**config.mk**
```make
export PLATFORM = asap7
export DESIGN_NAME = instr_fetch_unit
export DESIGN_NICKNAME = d
export VERILOG_FILES = /design/src/rtl/instr_fetch_unit.sv
export SDC_FILE = /design/constraint.sdc
export NUM_CORES = 1
export LEC_CHECK = 0
export ABC_AREA = 1
export BUFFER_PORTS_ARGS = -buffer_cell BUFx2_ASAP7_75t_R
export CAP_MARGIN = 20
export CORE_MARGIN = 1.2
export CORE_UTILIZATION = 40
export CORNER = TC
export CTS_BUF_LIST = BUFx8_ASAP7_75t_R
export DETAILED_ROUTE_END_ITERATION = 8
export GPL_ROUTABILITY_DRIVEN = 0
export SLEW_MARGIN = 20
export SYNTH_ARGS = -nofsm -noshare
export SYNTH_HDL_FRONTEND = slang
export SYNTH_SLANG_ARGS = --single-unit
```
**constraint.sdc**
```tcl
# times in ps, capacitances in fF
create_clock -name clk -period 265 [get_ports clk]
set_input_delay 53 -clock clk [delete_from_list [all_inputs] [get_ports clk]]
set_output_delay 53 -clock clk [all_outputs]
set_load 0.5 [all_outputs]
```
**src/rtl/instr_fetch_unit.sv**
```systemverilog
// instr_fetch_unit: program counter, sync-ROM read port and 2-entry fetch buffer feeding decode.
// Latency: a word read in cycle k is valid to decode in cycle k+2; sustains 1 word/cycle.
// Backpressure: id_ready low holds the head word; reads stop once both buffer slots are claimed.
// Ports: clk, rst_n (sync, active-low); imem_addr/imem_rd/imem_data ROM port (data one cycle after rd);
//   if_valid/id_ready handshake carrying class_out, ISout, pc_out; branch_en/branch_target redirect;
//   halted flags that a HALT word stopped fetching.
module instr_fetch_unit #(
  parameter int unsigned       ADDR_W   = 8,
  parameter logic [ADDR_W-1:0] RESET_PC = '0
) (
  input  logic              clk,
  input  logic              rst_n,
  output logic [ADDR_W-1:0] imem_addr,
  output logic              imem_rd,
  input  logic [15:0]       imem_data,
  output logic              if_valid,
  input  logic              id_ready,
  output logic [1:0]        class_out,
  output logic [13:0]       ISout,
  output logic [ADDR_W-1:0] pc_out,
  input  logic              branch_en,
  input  logic [ADDR_W-1:0] branch_target,
  output logic              halted
);

  typedef enum logic {RUN, HALTED} state_e;

  typedef struct packed {
    logic [ADDR_W-1:0] pc;
    logic [15:0]       word;
  } entry_t;

  state_e            state_q, state_d;
  logic [ADDR_W-1:0] pc_q, pc_d;
  logic              live_q;            // low for the first cycle after reset
  logic              infl_q, infl_d;    // ROM data for infl_pc arrives this cycle
  logic [ADDR_W-1:0] infl_pc_q, infl_pc_d;
  entry_t            slot0_q, slot0_d;  // slot0 is always the head
  entry_t            slot1_q, slot1_d;
  logic [1:0]        cnt_q, cnt_d;

  logic       pop, push, room;
  logic [1:0] fill;
  logic [2:0] claimed;
  entry_t     new_e;

  assign if_valid  = (cnt_q != 2'd0);
  assign imem_addr = pc_q;
  assign halted    = (state_q == HALTED);
  assign class_out = if_valid ? slot0_q.word[15:14] : 2'b00;
  assign ISout     = if_valid ? slot0_q.word[13:0]  : 14'h0;
  assign pc_out    = if_valid ? slot0_q.pc          : '0;

  always_comb begin
    state_d   = state_q;
    pc_d      = pc_q;
    infl_d    = 1'b0;
    infl_pc_d = infl_pc_q;
    slot0_d   = slot0_q;
    slot1_d   = slot1_q;
    cnt_d     = cnt_q;

    pop   = if_valid & id_ready;
    push  = infl_q;
    new_e = '{pc: infl_pc_q, word: imem_data};
    fill  = cnt_q - {1'b0, pop};

    // Slots already spoken for once this cycle's pop leaves; a new read is only
    // issued if its word is guaranteed a slot even if decode stalls next cycle.
    claimed = {1'b0, cnt_q} + {2'b00, infl_q} - {2'b00, pop};
    room    = (claimed < 3'd2);

    // A branch wins over everything, so its cycle issues nothing from the old stream.
    imem_rd = live_q && (state_q == RUN) && !branch_en && room;

    if (branch_en) begin
      cnt_d   = 2'd0;
      pc_d    = branch_target;
      state_d = RUN;
      infl_d  = 1'b0;
    end else begin
      if (imem_rd) begin
        pc_d      = pc_q + ADDR_W'(1);
        infl_d    = 1'b1;
        infl_pc_d = pc_q;
      end
      if (pop) begin
        slot0_d = slot1_q;
      end
      if (push) begin
        if (fill == 2'd0) slot0_d = new_e;
        else              slot1_d = new_e;
        // HALT: class 00 with [13:9] all ones. The read issued alongside it is
        // for a word past the HALT, so it is dropped.
        if (new_e.word[15:9] == 7'b0011111) begin
          state_d = HALTED;
          infl_d  = 1'b0;
        end
      end
      cnt_d = cnt_q + {1'b0, push} - {1'b0, pop};
    end
  end

  always_ff @(posedge clk) begin
    if (!rst_n) begin
      state_q   <= RUN;
      pc_q      <= RESET_PC;
      live_q    <= 1'b0;
      infl_q    <= 1'b0;
      infl_pc_q <= RESET_PC;
      slot0_q   <= '0;
      slot1_q   <= '0;
      cnt_q     <= 2'd0;
    end else begin
      state_q   <= state_d;
      pc_q      <= pc_d;
      live_q    <= 1'b1;
      infl_q    <= infl_d;
      infl_pc_q <= infl_pc_d;
      slot0_q   <= slot0_d;
      slot1_q   <= slot1_d;
      cnt_q     <= cnt_d;
    end
  end

  // The issue credit must never let a returning word land on a full buffer.
  a_no_overflow: assert property (@(posedge clk) disable iff (!rst_n)
    !(push && !pop && !branch_en && cnt_q == 2'd2));

endmodule

```
# == Word level (Yosys, flattened, before mapping) ==
# Index checks and enable logic that the tools add are counted.
# classes
bitwise,5
n_lt_le_gt_ge,1
addsub,6
eq_ne,1
n_reduce_logical,11
muxes,12
# op_table
cell,n
$mux 24,3
$mux 8,3
$mux 14,1
$add 8x1->8 const B,1
$eq 7x5->1 const B,1
$mux 1,4
$not 1->1,4
$reduce_and 2->1,2
$reduce_bool 2->1,2
$sub 2x1->2,2
$add 2x1->3,1
$logic_and 1x1->1,3
$lt 3x2->1 const B,1
$reduce_and 3->1,1
$sub 3x1->3,1
$add 2x1->2,1
$logic_not 2->1,1
$mux 2,1
$reduce_or 2->1,1
$and 1x1->1,1
$logic_not 1->1,1
# totals
register_bits,69
out_inout_bits,35
elab_cells,46
inputBits,28

# == Depth between registers and ports, before layout ==
# Gate-level depths: netlist (run 1).
# logic_depth
word_depth,8
mapped_depth,9
mapped_depth_nobuf,8

# == Worst setup path before layout (run 1) ==
# Ideal clock, no wire load.
# synth_timing
kind,register to register
startpoint,reg cnt_q[1]
endpoint,reg infl_pc_q[0]
arrival_time_ps,239.4
path_buffers,1
setup_time_ps,18.1
setup_slack_ps,7.6
path_stages_with_launch,9
required_time_ps,246.9
cell_sequence,DFFHQNx1 INVx1 NAND3x1 AND2x2 NOR2x1 NAND2x2 BUFx3 AND2x2 OA21x2
# synth_via
elab_chain_len,6
# synth_lines
item,line_no,rtl
"start, declared",40,"logic [1:0] cnt_q, cnt_d;"
"start signal, assigned",122,cnt_q <= cnt_d;
branches (longest 2 deep; another with $add 2x1->3),-,
$sub 3x1->3 *,70,"claimed = {1'b0, cnt_q} + {2'b00, infl_q} - {2'b00, pop};"
$lt 3x2->1 *,71,room = (claimed < 3'd2);
$logic_and 1x1->1 *,74,imem_rd = live_q && (state_q == RUN) && !branch_en && room;
$reduce_and 2->1 (no line) *,-,
"end signal, assigned",119,infl_pc_q <= infl_pc_d;
"end, declared",37,"logic [ADDR_W-1:0] infl_pc_q, infl_pc_d;"
# Mark *: on every way between the ends.
# A chain may end at the register's enable or synchronous reset.

# == Worst setup path in the final report (run 1) ==
# layout_timing
startpoint,reg cnt_q[0]
endpoint,out pc_out[0]
# layout_via
elab_chain_len,2
# layout_lines
item,line_no,rtl
$reduce_bool 2->1,47,assign if_valid = (cnt_q != 2'd0);
$mux 8,52,assign pc_out = if_valid ? slot0_q.pc : '0;
"end, declared",20,"output logic [ADDR_W-1:0] pc_out,"
# No other way between the ends.

==> results of run 1 <==
[worst reg2reg max path, stage delays in order (launching register included)]
cell      delay [ps]
DFFHQNx1          64
BUFx3             25
AND2x4            29
BUFx6f            22
NOR2x2            12
OAI21x1           25
BUFx3             30
BUFx6f            24
AOI211x1          14
NOR2x1            14
[layout make-up]
class	instances	area (sq um)	area share (%)
clock buffer	13	2.27	3.39
clock inverter	3	0.131	0.196
inverter	56	2.57	3.83
multi-input combinational	258	28.6	42.7
sequential	69	20.1	30.0
tap	82	2.39	3.57
timing repair buffer	105	10.9	16.3
[logic make-up (layout without fill, tap and decap cells)]
kind of cell / Yosys count / count (layout)
XOR/XNOR: 7 / 7
flip-flops: 69 / 69
AO/OA/AOI/OAI: 133 / 133
AND/OR/NAND/NOR: 118 / 118
buffers and inverters: 83 / 177
[worst paths after layout]
path / cells past startpoint / startpoint / slack [ps] / endpoint
hold reg to reg: 1 / imem_addr[7]$_SDFFE_PN0P_ / 52 / infl_pc_q[7]$_SDFFE_PN0P_
hold / removal: 3 / branch_target[0] / 23 / imem_addr[0]$_SDFFE_PN0P_
setup / recovery: 5 / cnt_q[0]$_SDFF_PP0_ / -22 / pc_out[0]
setup reg to reg: 9 / cnt_q[0]$_SDFF_PP0_ / -7 / slot0_q[2]$_SDFFE_PN0N_
[metrics by stage]
step                      power [mW]  setup slack, ps
after CTS                      0.693            -24.0
after detailed placement       0.420             2.71
after floorplan                0.398             7.56
after global placement         0.419             5.09
final                          0.699            -21.6
after global routing           0.717            -32.7
[what timing repair did]
item	in CTS	in global routing
pin swaps	3	10
hold buffers	0	0
setup buffers	5	3
cloned	3	7
resized for setup	35	58
endpoints found under the setup margin	26	49
[per-layer routing]
metal	routed length [microns]	share of wire (%)	vias to the layer above	global-route usage [%]
M7	0	0	-	0
M6	0	0	0	0
M5	33	2.9	0	2.59
M4	101	9.0	38	2.96
M3	506	45	193	12.1
M2	479	43	2030	16.1
M1	-	-	1524	-
[registers in the layout (all words and copies together) (netlist names)]
| signal | flops |
|---|---|
| cnt_q | 2 |
| halted | 1 |
| imem_addr | 8 |
| infl_pc_q | 8 |
| infl_q | 1 |
| live_q | 1 |
| slot0_q | 24 |
| slot1_q | 24 |
[cell usage after synthesis (all sizes together)]
cell	count
OR3	2
AOI221	1
INV	56
BUF	27
NOR2	55
AND4	2
XOR2	7
AND2	13
OAI21	6
NAND2	14
DFFHQN	69
OA21	49
NOR3	1
AND3	29
AOI211	23
AOI21	19
NAND3	2
AO21	35
[layout by cell type, fill, tap and decap left out]
master	instances
BUFx12f	8
AND2x2	11
AND3x1	29
AOI211x1	23
DFFHQNx1	69
BUFx6f	13
AND2x4	2
AOI21x1	19
OR3x1	2
OA21x2	49
NAND2x2	2
NOR2x1	30
INVx3	1
BUFx10	1
AO21x1	35
BUFx8	13
INVx2	6
XOR2x2	7
NAND3x1	2
AND4x1	2
INVx1	52
BUFx2	36
BUFx3	47
NOR2x2	25
OAI21x1	6
AOI221x1	1
NAND2x1	12
NOR3x1	1
[where the power goes]
group	leakage, nW	total [mW]	switching, mW	internal [mW]
clock	3.18	0.279	0.111	0.167
sequential	15.3	0.331	0.00856	0.322
combinational	50.0	0.0894	0.0464	0.0430
total	68.4	0.699	0.166	0.532
==> results.sh, run 1 <==
export IMPL_status="complete, but fails checks"
export IMPL_violations="negative setup slack"
export IMPL_firstDrtPassIters=3
export IMPL_powerDensity_nw_per_um2=10400
export IMPL_cts_sinks=69
export IMPL_rows=41
export IMPL_yosysTopAreaCell="DFFHQNx1"
export IMPL_crit_chain="BUFx3 > AND2x4 > BUFx12f > NOR2x2 > BUFx3"
export IMPL_clock_path_buffers=2
export IMPL_crit_slowest_cell="DFFHQNx1"
export IMPL_wirelength_microns=1120
export IMPL_grtUsageTotal_pct=6.85
export IMPL_syn_nets=438
export IMPL_path_delay_family="buffers and inverters"
export IMPL_hpwl_microns=710
export IMPL_path_clk_slew_ps=15
export IMPL_placedCellCount=552
export IMPL_min_delay_path_class="input pin to flop"
export IMPL_insertion_delay_ps=53
export IMPL_synth_area_top_cells="DFFHQNx1, OA21x2, NOR2x1"
export IMPL_num_vias=3785
export IMPL_cts_made_buffers=9
export IMPL_cts_tree="done"
export IMPL_grt_pass1_wl_microns=1670
export IMPL_peakVddDrop_mv=3.06
export IMPL_crit_arrival_ps=234
export IMPL_cap_violations=0
export IMPL_drc_errors=0
export IMPL_cp_start_kind="flop"
export IMPL_synth_comb_area_leader="compound AO/OA/AOI/OAI gates"
export IMPL_synthAdderAreaFrac_pct=0
export IMPL_critical_path_required_ps=212
export IMPL_initial_core_util_pct=41.5
export IMPL_yosys_warnings=1
export IMPL_nets=527
export IMPL_ant_nets=0
export IMPL_fp_dieH_microns=13.8
export IMPL_crit_top_cell="BUFx3"
export IMPL_p_leak_nw=68.4
export IMPL_crit_type="flop to primary output"
export IMPL_path_max_fanout=7
export IMPL_via_per_inst=6.46
export IMPL_syn_area_per_cell_sq_um=0.127
export IMPL_h_tree_depth=3
export IMPL_instances_no_fill=586
export IMPL_relSlewSlack_pct=77.5
export IMPL_hold_violations=0
export IMPL_synthSimpleGateAreaFrac_pct=20.6
export IMPL_cpPeakStageDelay_ps=64
export IMPL_grt_max_degree=29
export IMPL_syn2layout_area_growth_pct=28.7
export IMPL_die_area_sq_um=191
export IMPL_place_area_sq_um=59.3
export IMPL_portBuffers=62
export IMPL_final_area_sq_um=67.0
export IMPL_finalMaxSlewViolations=0
export IMPL_synth_top_area_share_pct=38.6
export IMPL_dieWidth_microns=13.8
export IMPL_wl_per_cell_microns=1.91
export IMPL_critPathBufInv=3
export IMPL_syn_area_sq_um=52.1
export IMPL_final_setup_skew_ps=2.66
export IMPL_ys_types=23
export IMPL_timing_setup_tns_ps=-617
export IMPL_ys_seq_elements=69
export IMPL_endpoint_kind="primary output"
export IMPL_final_layout_size_suffix_gt1_share_pct=43.8
export IMPL_pin_count=63
export IMPL_max_freq_mhz=3490
export IMPL_fill_cells=657
export IMPL_setup_viol=49
export IMPL_drtIter0Drc=50
export IMPL_diodes=0
export IMPL_cts_root_buf="BUFx8"
export IMPL_synth_xor_area_share_pct=2.16
export IMPL_grt_ovfl_total=0
export IMPL_core_area_sq_um=126
export IMPL_ys_seq_area_share_pct=38.6
export IMPL_rsz0062_at_grt="true"
export IMPL_grt_pass1_vias=3462
export IMPL_tightest_slew_ps=72.1
export IMPL_fin_crit_sh_pct=108
export IMPL_fin_crit_ps=287
export IMPL_fin_util_pct=53.4
export IMPL_synth_compound_area_share_pct=29.2
export IMPL_synthesis_instances=410
export IMPL_worst_hold_slack_ps=23.1
export IMPL_setup_ws_ps=-21.6
(Power assumes the default switching activity.)
==> run 2, diff against run 1 <==
CORE_ASPECT_RATIO = 0.6   (was not set)
==> run 2 against run 1 <==
Compared with the run above:
- the flow still finishes with violations (negative setup slack)
- via count rose by 3.6%
- count of clock-buffer cells in the layout fell by 3
- first-iteration DRC count rose by 76%
- die area rose by 0.95%
- non-clock buffer count rose by 12
- clock skew rose by 0.31 ps
- sequential power barely moved
- total power fell by 3.9%
- combinational power rose by 5.3%
- sequential cell count did not move
- largest cell class unchanged
- largest power group unchanged
- highest routed layer unchanged
==> results.sh, run 2 (synthesis results as in run 1) <==
export IMPL_path_delay_family="flip-flops"
export IMPL_hold_violations=0
export IMPL_grtUsageTotal_pct=7.19
export IMPL_critical_path_required_ps=212
export IMPL_ctsHoldBuffers=0
export IMPL_crit_arrival_ps=248
export IMPL_critPathBufInv=4
export IMPL_relSlewSlack_pct=75.2
export IMPL_insertion_delay_ps=53
export IMPL_cp_start_kind="flop"
export IMPL_ff2ff_setup_slack_ps=-30
export IMPL_p_leak_nw=72.1
export IMPL_fill_cells=653
export IMPL_path_clk_slew_ps=15
export IMPL_fin_crit_sh_pct=113
export IMPL_endpoint_kind="primary output"
export IMPL_fin_util_pct=53.8
export IMPL_setup_viol=51
export IMPL_ant_nets=0
export IMPL_grt_pass1_vias=3709
export IMPL_finalMaxSlewViolations=0
export IMPL_multiInputGateArea_sq_um=28.6
export IMPL_preCtsSetupSlack_ps=-0.336
export IMPL_rows=32
export IMPL_final_setup_skew_ps=2.97
export IMPL_fp_dieH_microns=11.2
export IMPL_cap_violations=0
export IMPL_hold_path_endpoint="imem_addr[0]$_SDFFE_PN0P_"
export IMPL_min_delay_path_class="input pin to flop"
export IMPL_r2r_end="slot0_q[12]$_SDFFE_PN0N_"
export IMPL_final_layout_size_suffix_gt1_share_pct=45.5
export IMPL_firstDrtPassIters=2
export IMPL_final_cell_mix="DFFHQNx1, BUFx3, INVx1"
export IMPL_powerDensity_nw_per_um2=9880
export IMPL_diodes=0
export IMPL_cts_root_buf="BUFx8"
export IMPL_cts_sinks=69
export IMPL_syn2layout_area_growth_pct=30.6
export IMPL_cpPeakStageDelay_ps=64
export IMPL_tightest_slew_ps=79.5
export IMPL_die_area_sq_um=192
export IMPL_peakVddDrop_mv=3.50
export IMPL_grt_ovfl_total=0
export IMPL_violations="negative setup slack"
export IMPL_crit_chain="INVx2 > NAND2x2 > BUFx6f > AOI21x1 > NOR2x1 > NAND2x2 > INVx2 > BUFx3"
export IMPL_wl_per_cell_microns=2.02
export IMPL_reg_largest_list="slot0_q: 24 flops, slot1_q: 24 flops"
export IMPL_timing_setup_tns_ps=-1054
export IMPL_drtIter0Drc=88
export IMPL_pin_count=63
export IMPL_hold_depth=3
export IMPL_wirelength_microns=1170
export IMPL_ff2ff_path_depth=11
export IMPL_clock_path_buffers=2
export IMPL_hpwl_microns=778
export IMPL_hold_start="branch_target[0]"
export IMPL_fin_crit_ps=301
export IMPL_crit_type="flop to primary output"
export IMPL_path_max_fanout=3
export IMPL_grt_pass1_wl_microns=1780
export IMPL_initial_core_util_pct=41.2
export IMPL_layout_commonest_cell="DFFHQNx1"
export IMPL_max_freq_mhz=3330
export IMPL_core_area_sq_um=126
export IMPL_dieWidth_microns=17.1
export IMPL_status="complete, but fails checks"
export IMPL_drc_errors=0
export IMPL_num_vias=3921
export IMPL_cts_tree="done"
export IMPL_rsz0062_at_grt="true"
export IMPL_nets=539
export IMPL_via_per_inst=6.76
export IMPL_rr_startpoint="cnt_q[0]$_SDFF_PP0_"
export IMPL_h_tree_depth=3
export IMPL_cts_made_buffers=9
export IMPL_portBuffers=62
export IMPL_regArea_sq_um=20.1
export IMPL_crit_slowest_cell="DFFHQNx1"
export IMPL_grt_max_degree=27
export IMPL_worst_hold_slack_ps=23.0
export IMPL_setup_ws_ps=-35.7
==> run 2: cell types whose count changed in the layout (fill, tap and decap cells not counted), moves of 3 or more <==
cell / change
BUFx8: -3
BUFx12f: +4
INVx2: +3
BUFx6f: +3
BUFx3: +6
==> run 2: layer usage <==
layer | wire length, microns | GRT usage, %
M3 | 515 | 13.5
M7 | 0 | 0
M2 | 526 | 17.4
M6 | 0 | 0
M5 | 37 | 1.88
M4 | 94 | 2.17
==> run 2: final cells by class <==
class / instances / area share [%]
Multi-Input combinational cell: 258 / 42.1
Sequential cell: 69 / 29.6
Timing Repair Buffer: 117 / 18.7
Inverter: 56 / 3.75
Tap cell: 64 / 2.75
Clock buffer: 10 / 2.57
Clock inverter: 6 / 0.515
==> run 2: how the worst max path moves through the flow <==
| stage | start | to | depth (start not counted) |
|---|---|---|---|
| floorplan | cnt_q[1]$_SDFF_PP0_ | infl_pc_q[0]$_SDFFE_PN0P_ | 8 |
| global placement | id_ready | infl_pc_q[0]$_SDFFE_PN0P_ | 10 |
| detailed placement | id_ready | imem_addr[7]$_SDFFE_PN0P_ | 11 |
| CTS | cnt_q[0]$_SDFF_PP0_ | imem_rd | 8 |
| global route | cnt_q[0]$_SDFF_PP0_ | imem_rd | 8 |
| finish | cnt_q[0]$_SDFF_PP0_ | imem_rd | 8 |
==> run 2: worst min-delay path, cell delays in order <==
cell     delay [ps]
BUFx2            16
OAI21x1          11
AOI21x1           9
==> run 2: metrics by stage <==
step                      instance area (sq um)  power (mW)  instances
after detailed placement                   59.5       0.422        541
after floorplan                            52.1       0.398        410
after global placement                     59.5       0.421        541
final                                      68.0       0.672        580
after CTS                                  65.3       0.669        568
after global routing                       68.0       0.689        580
==> run 2: what timing repair did <==
item	CTS	global route
pin swaps	16	16
gates cloned	3	7
setup buffers	9	5
setup endpoints to repair	26	63
resized for setup	69	30
==> run 2: power breakdown <==
part / total [mW] / internal (mW) / switching [mW]
clock: 0.247 / 0.133 / 0.113
combinational: 0.0941 / 0.0463 / 0.0478
sequential: 0.331 / 0.322 / 0.00864
==> run 3, diff against run 2 <==
CAP_MARGIN = not set   (was 20)
GPL_TIMING_DRIVEN = 0   (was not set)
==> run 3 against run 2 <==
Compared with the run above:
- the flow still finishes with violations (negative setup slack)
- routed wire length is 0.51% lower
- global-route usage rose by 0.28 points
- count of clock-buffer cells in the layout up 1
- total power rose by 1.7%
- clock power up 6%
- clock skew about the same
- die area is the same
- setup slack gained 8.9 ps
- critical path type unchanged
==> results.sh, run 3 (synthesis results as in run 1) <==
export IMPL_portBuffers=62
export IMPL_p_leak_nw=68.5
export IMPL_via_per_inst=6.72
export IMPL_grt_max_degree=12
export IMPL_fp_dieH_microns=11.2
export IMPL_hold_start="rst_n"
export IMPL_crit_chain="INVx2 > NAND3x1 > AND2x4 > NOR2x2 > NAND2x2 > INVx4 > BUFx3"
export IMPL_drc_errors=0
export IMPL_relSlewSlack_pct=76.7
export IMPL_nets=532
export IMPL_cts_sinks=69
export IMPL_powerDensity_nw_per_um2=10200
export IMPL_path_max_fanout=3
export IMPL_ctsHoldBuffers=0
export IMPL_worst_hold_slack_ps=3.03
export IMPL_final_setup_skew_ps=2.97
export IMPL_final_cell_mix="DFFHQNx1, INVx1, OA21x2"
export IMPL_tightest_slew_ps=74.6
export IMPL_insertion_delay_ps=53
export IMPL_syn2layout_area_growth_pct=28.1
export IMPL_peakVddDrop_mv=2.84
export IMPL_path_clk_slew_ps=16
export IMPL_fin_crit_ps=292
export IMPL_finalMaxSlewViolations=0
export IMPL_rr_startpoint="cnt_q[0]$_SDFF_PP0_"
export IMPL_grt_pass1_vias=3745
export IMPL_critPathBufInv=3
export IMPL_instances_no_fill=573
export IMPL_layout_commonest_cell="DFFHQNx1"
export IMPL_setup_ws_ps=-26.8
export IMPL_clock_path_buffers=2
export IMPL_initial_core_util_pct=41.2
export IMPL_cap_violations=0
export IMPL_violations="negative setup slack"
export IMPL_ant_nets=0
export IMPL_cts_tree="done"
export IMPL_crit_type="flop to primary output"
export IMPL_pin_count=63
export IMPL_dieWidth_microns=17.1
export IMPL_diodes=0
export IMPL_crit_slowest_cell="DFFHQNx1"
export IMPL_core_area_sq_um=126
export IMPL_path_delay_family="simple AND/OR/NAND/NOR gates"
export IMPL_multiInputGateArea_sq_um=28.7
export IMPL_min_delay_path_class="input pin to flop"
export IMPL_regArea_sq_um=20.1
export IMPL_die_area_sq_um=192
export IMPL_setup_viol=26
export IMPL_drtIter0Drc=86
export IMPL_placedCellCount=536
export IMPL_fin_crit_sh_pct=110
export IMPL_hpwl_microns=819
export IMPL_status="complete, but fails checks"
export IMPL_fill_cells=671
export IMPL_final_area_sq_um=66.7
export IMPL_h_tree_depth=3
export IMPL_reg_largest_list="slot0_q: 24 flops, slot1_q: 24 flops"
export IMPL_grtUsageTotal_pct=7.47
export IMPL_wirelength_microns=1170
export IMPL_worstSetupStartpoint="cnt_q[1]$_SDFF_PP0_"
export IMPL_place_area_sq_um=58.5
export IMPL_preCtsSetupSlack_ps=-24.3
export IMPL_wl_per_cell_microns=2.04
export IMPL_firstDrtPassIters=3
export IMPL_fin_util_pct=52.8
export IMPL_crit_arrival_ps=239
export IMPL_num_vias=3851
export IMPL_rsz0062_at_grt="true"
export IMPL_hold_violations=0
export IMPL_critical_path_required_ps=212
export IMPL_cp_start_kind="flop"
export IMPL_cpPeakStageDelay_ps=60
export IMPL_rows=32
export IMPL_cts_root_buf="BUFx8"
export IMPL_grt_ovfl_total=0
export IMPL_grt_pass1_wl_microns=1830
export IMPL_endpoint_kind="primary output"
export IMPL_cts_made_buffers=9
export IMPL_final_layout_size_suffix_gt1_share_pct=45.0
export IMPL_max_freq_mhz=3430
==> run 3: worst paths after layout <==
kind                                             endpoint  slack (ps)  cells after the start
worst max-delay path                              imem_rd         -27                      7
worst min-delay path                       live_q$_DFF_P_           3                      1
worst max register to register    slot0_q[9]$_SDFFE_PN0N_           3                      9
worst min register to register  infl_pc_q[5]$_SDFFE_PN0P_          54                      1
==> run 3: where the power goes <==
part           switching (mW)  internal [mW]
Combinational          0.0467         0.0436
Clock                   0.116          0.145
Sequential            0.00953          0.322
==> run 3: routing by layer <==
layer	global-route usage [%]	share of wire, %	wire length [microns]	vias up
M1	-	-	-	1534
M2	19.1	47	543	2085
M3	12.7	42	488	185
M4	2.61	7.8	91	47
M5	2.18	3.9	45	0
M6	0	0	0	0
M7	0	0	0	-
==> run 3: area by class of cell <==
class                      count  area share (%)
multi-input combinational    258            43.0
clock inverter                 5           0.459
inverter                      56            3.93
clock buffer                  11            2.88
sequential                    69            30.2
tap                           64            2.80
buffer                        27            5.20
timing repair buffer          83            11.6
==> run 3: repair_timing <==
action	CTS	global route
setup buffers	11	5
cloned	2	3
pin swaps	7	11
gates resized for setup	64	43
setup endpoints to repair	42	69
==> run 3: stage by stage <==
stage          power, mW  setup TNS, ps
2_1_floorplan      0.398              0
3_3_place_gp       0.418           -280
3_5_place_dp       0.419           -371
4_1_cts            0.680           -542
5_1_grt            0.699           -896
6_report           0.683           -612
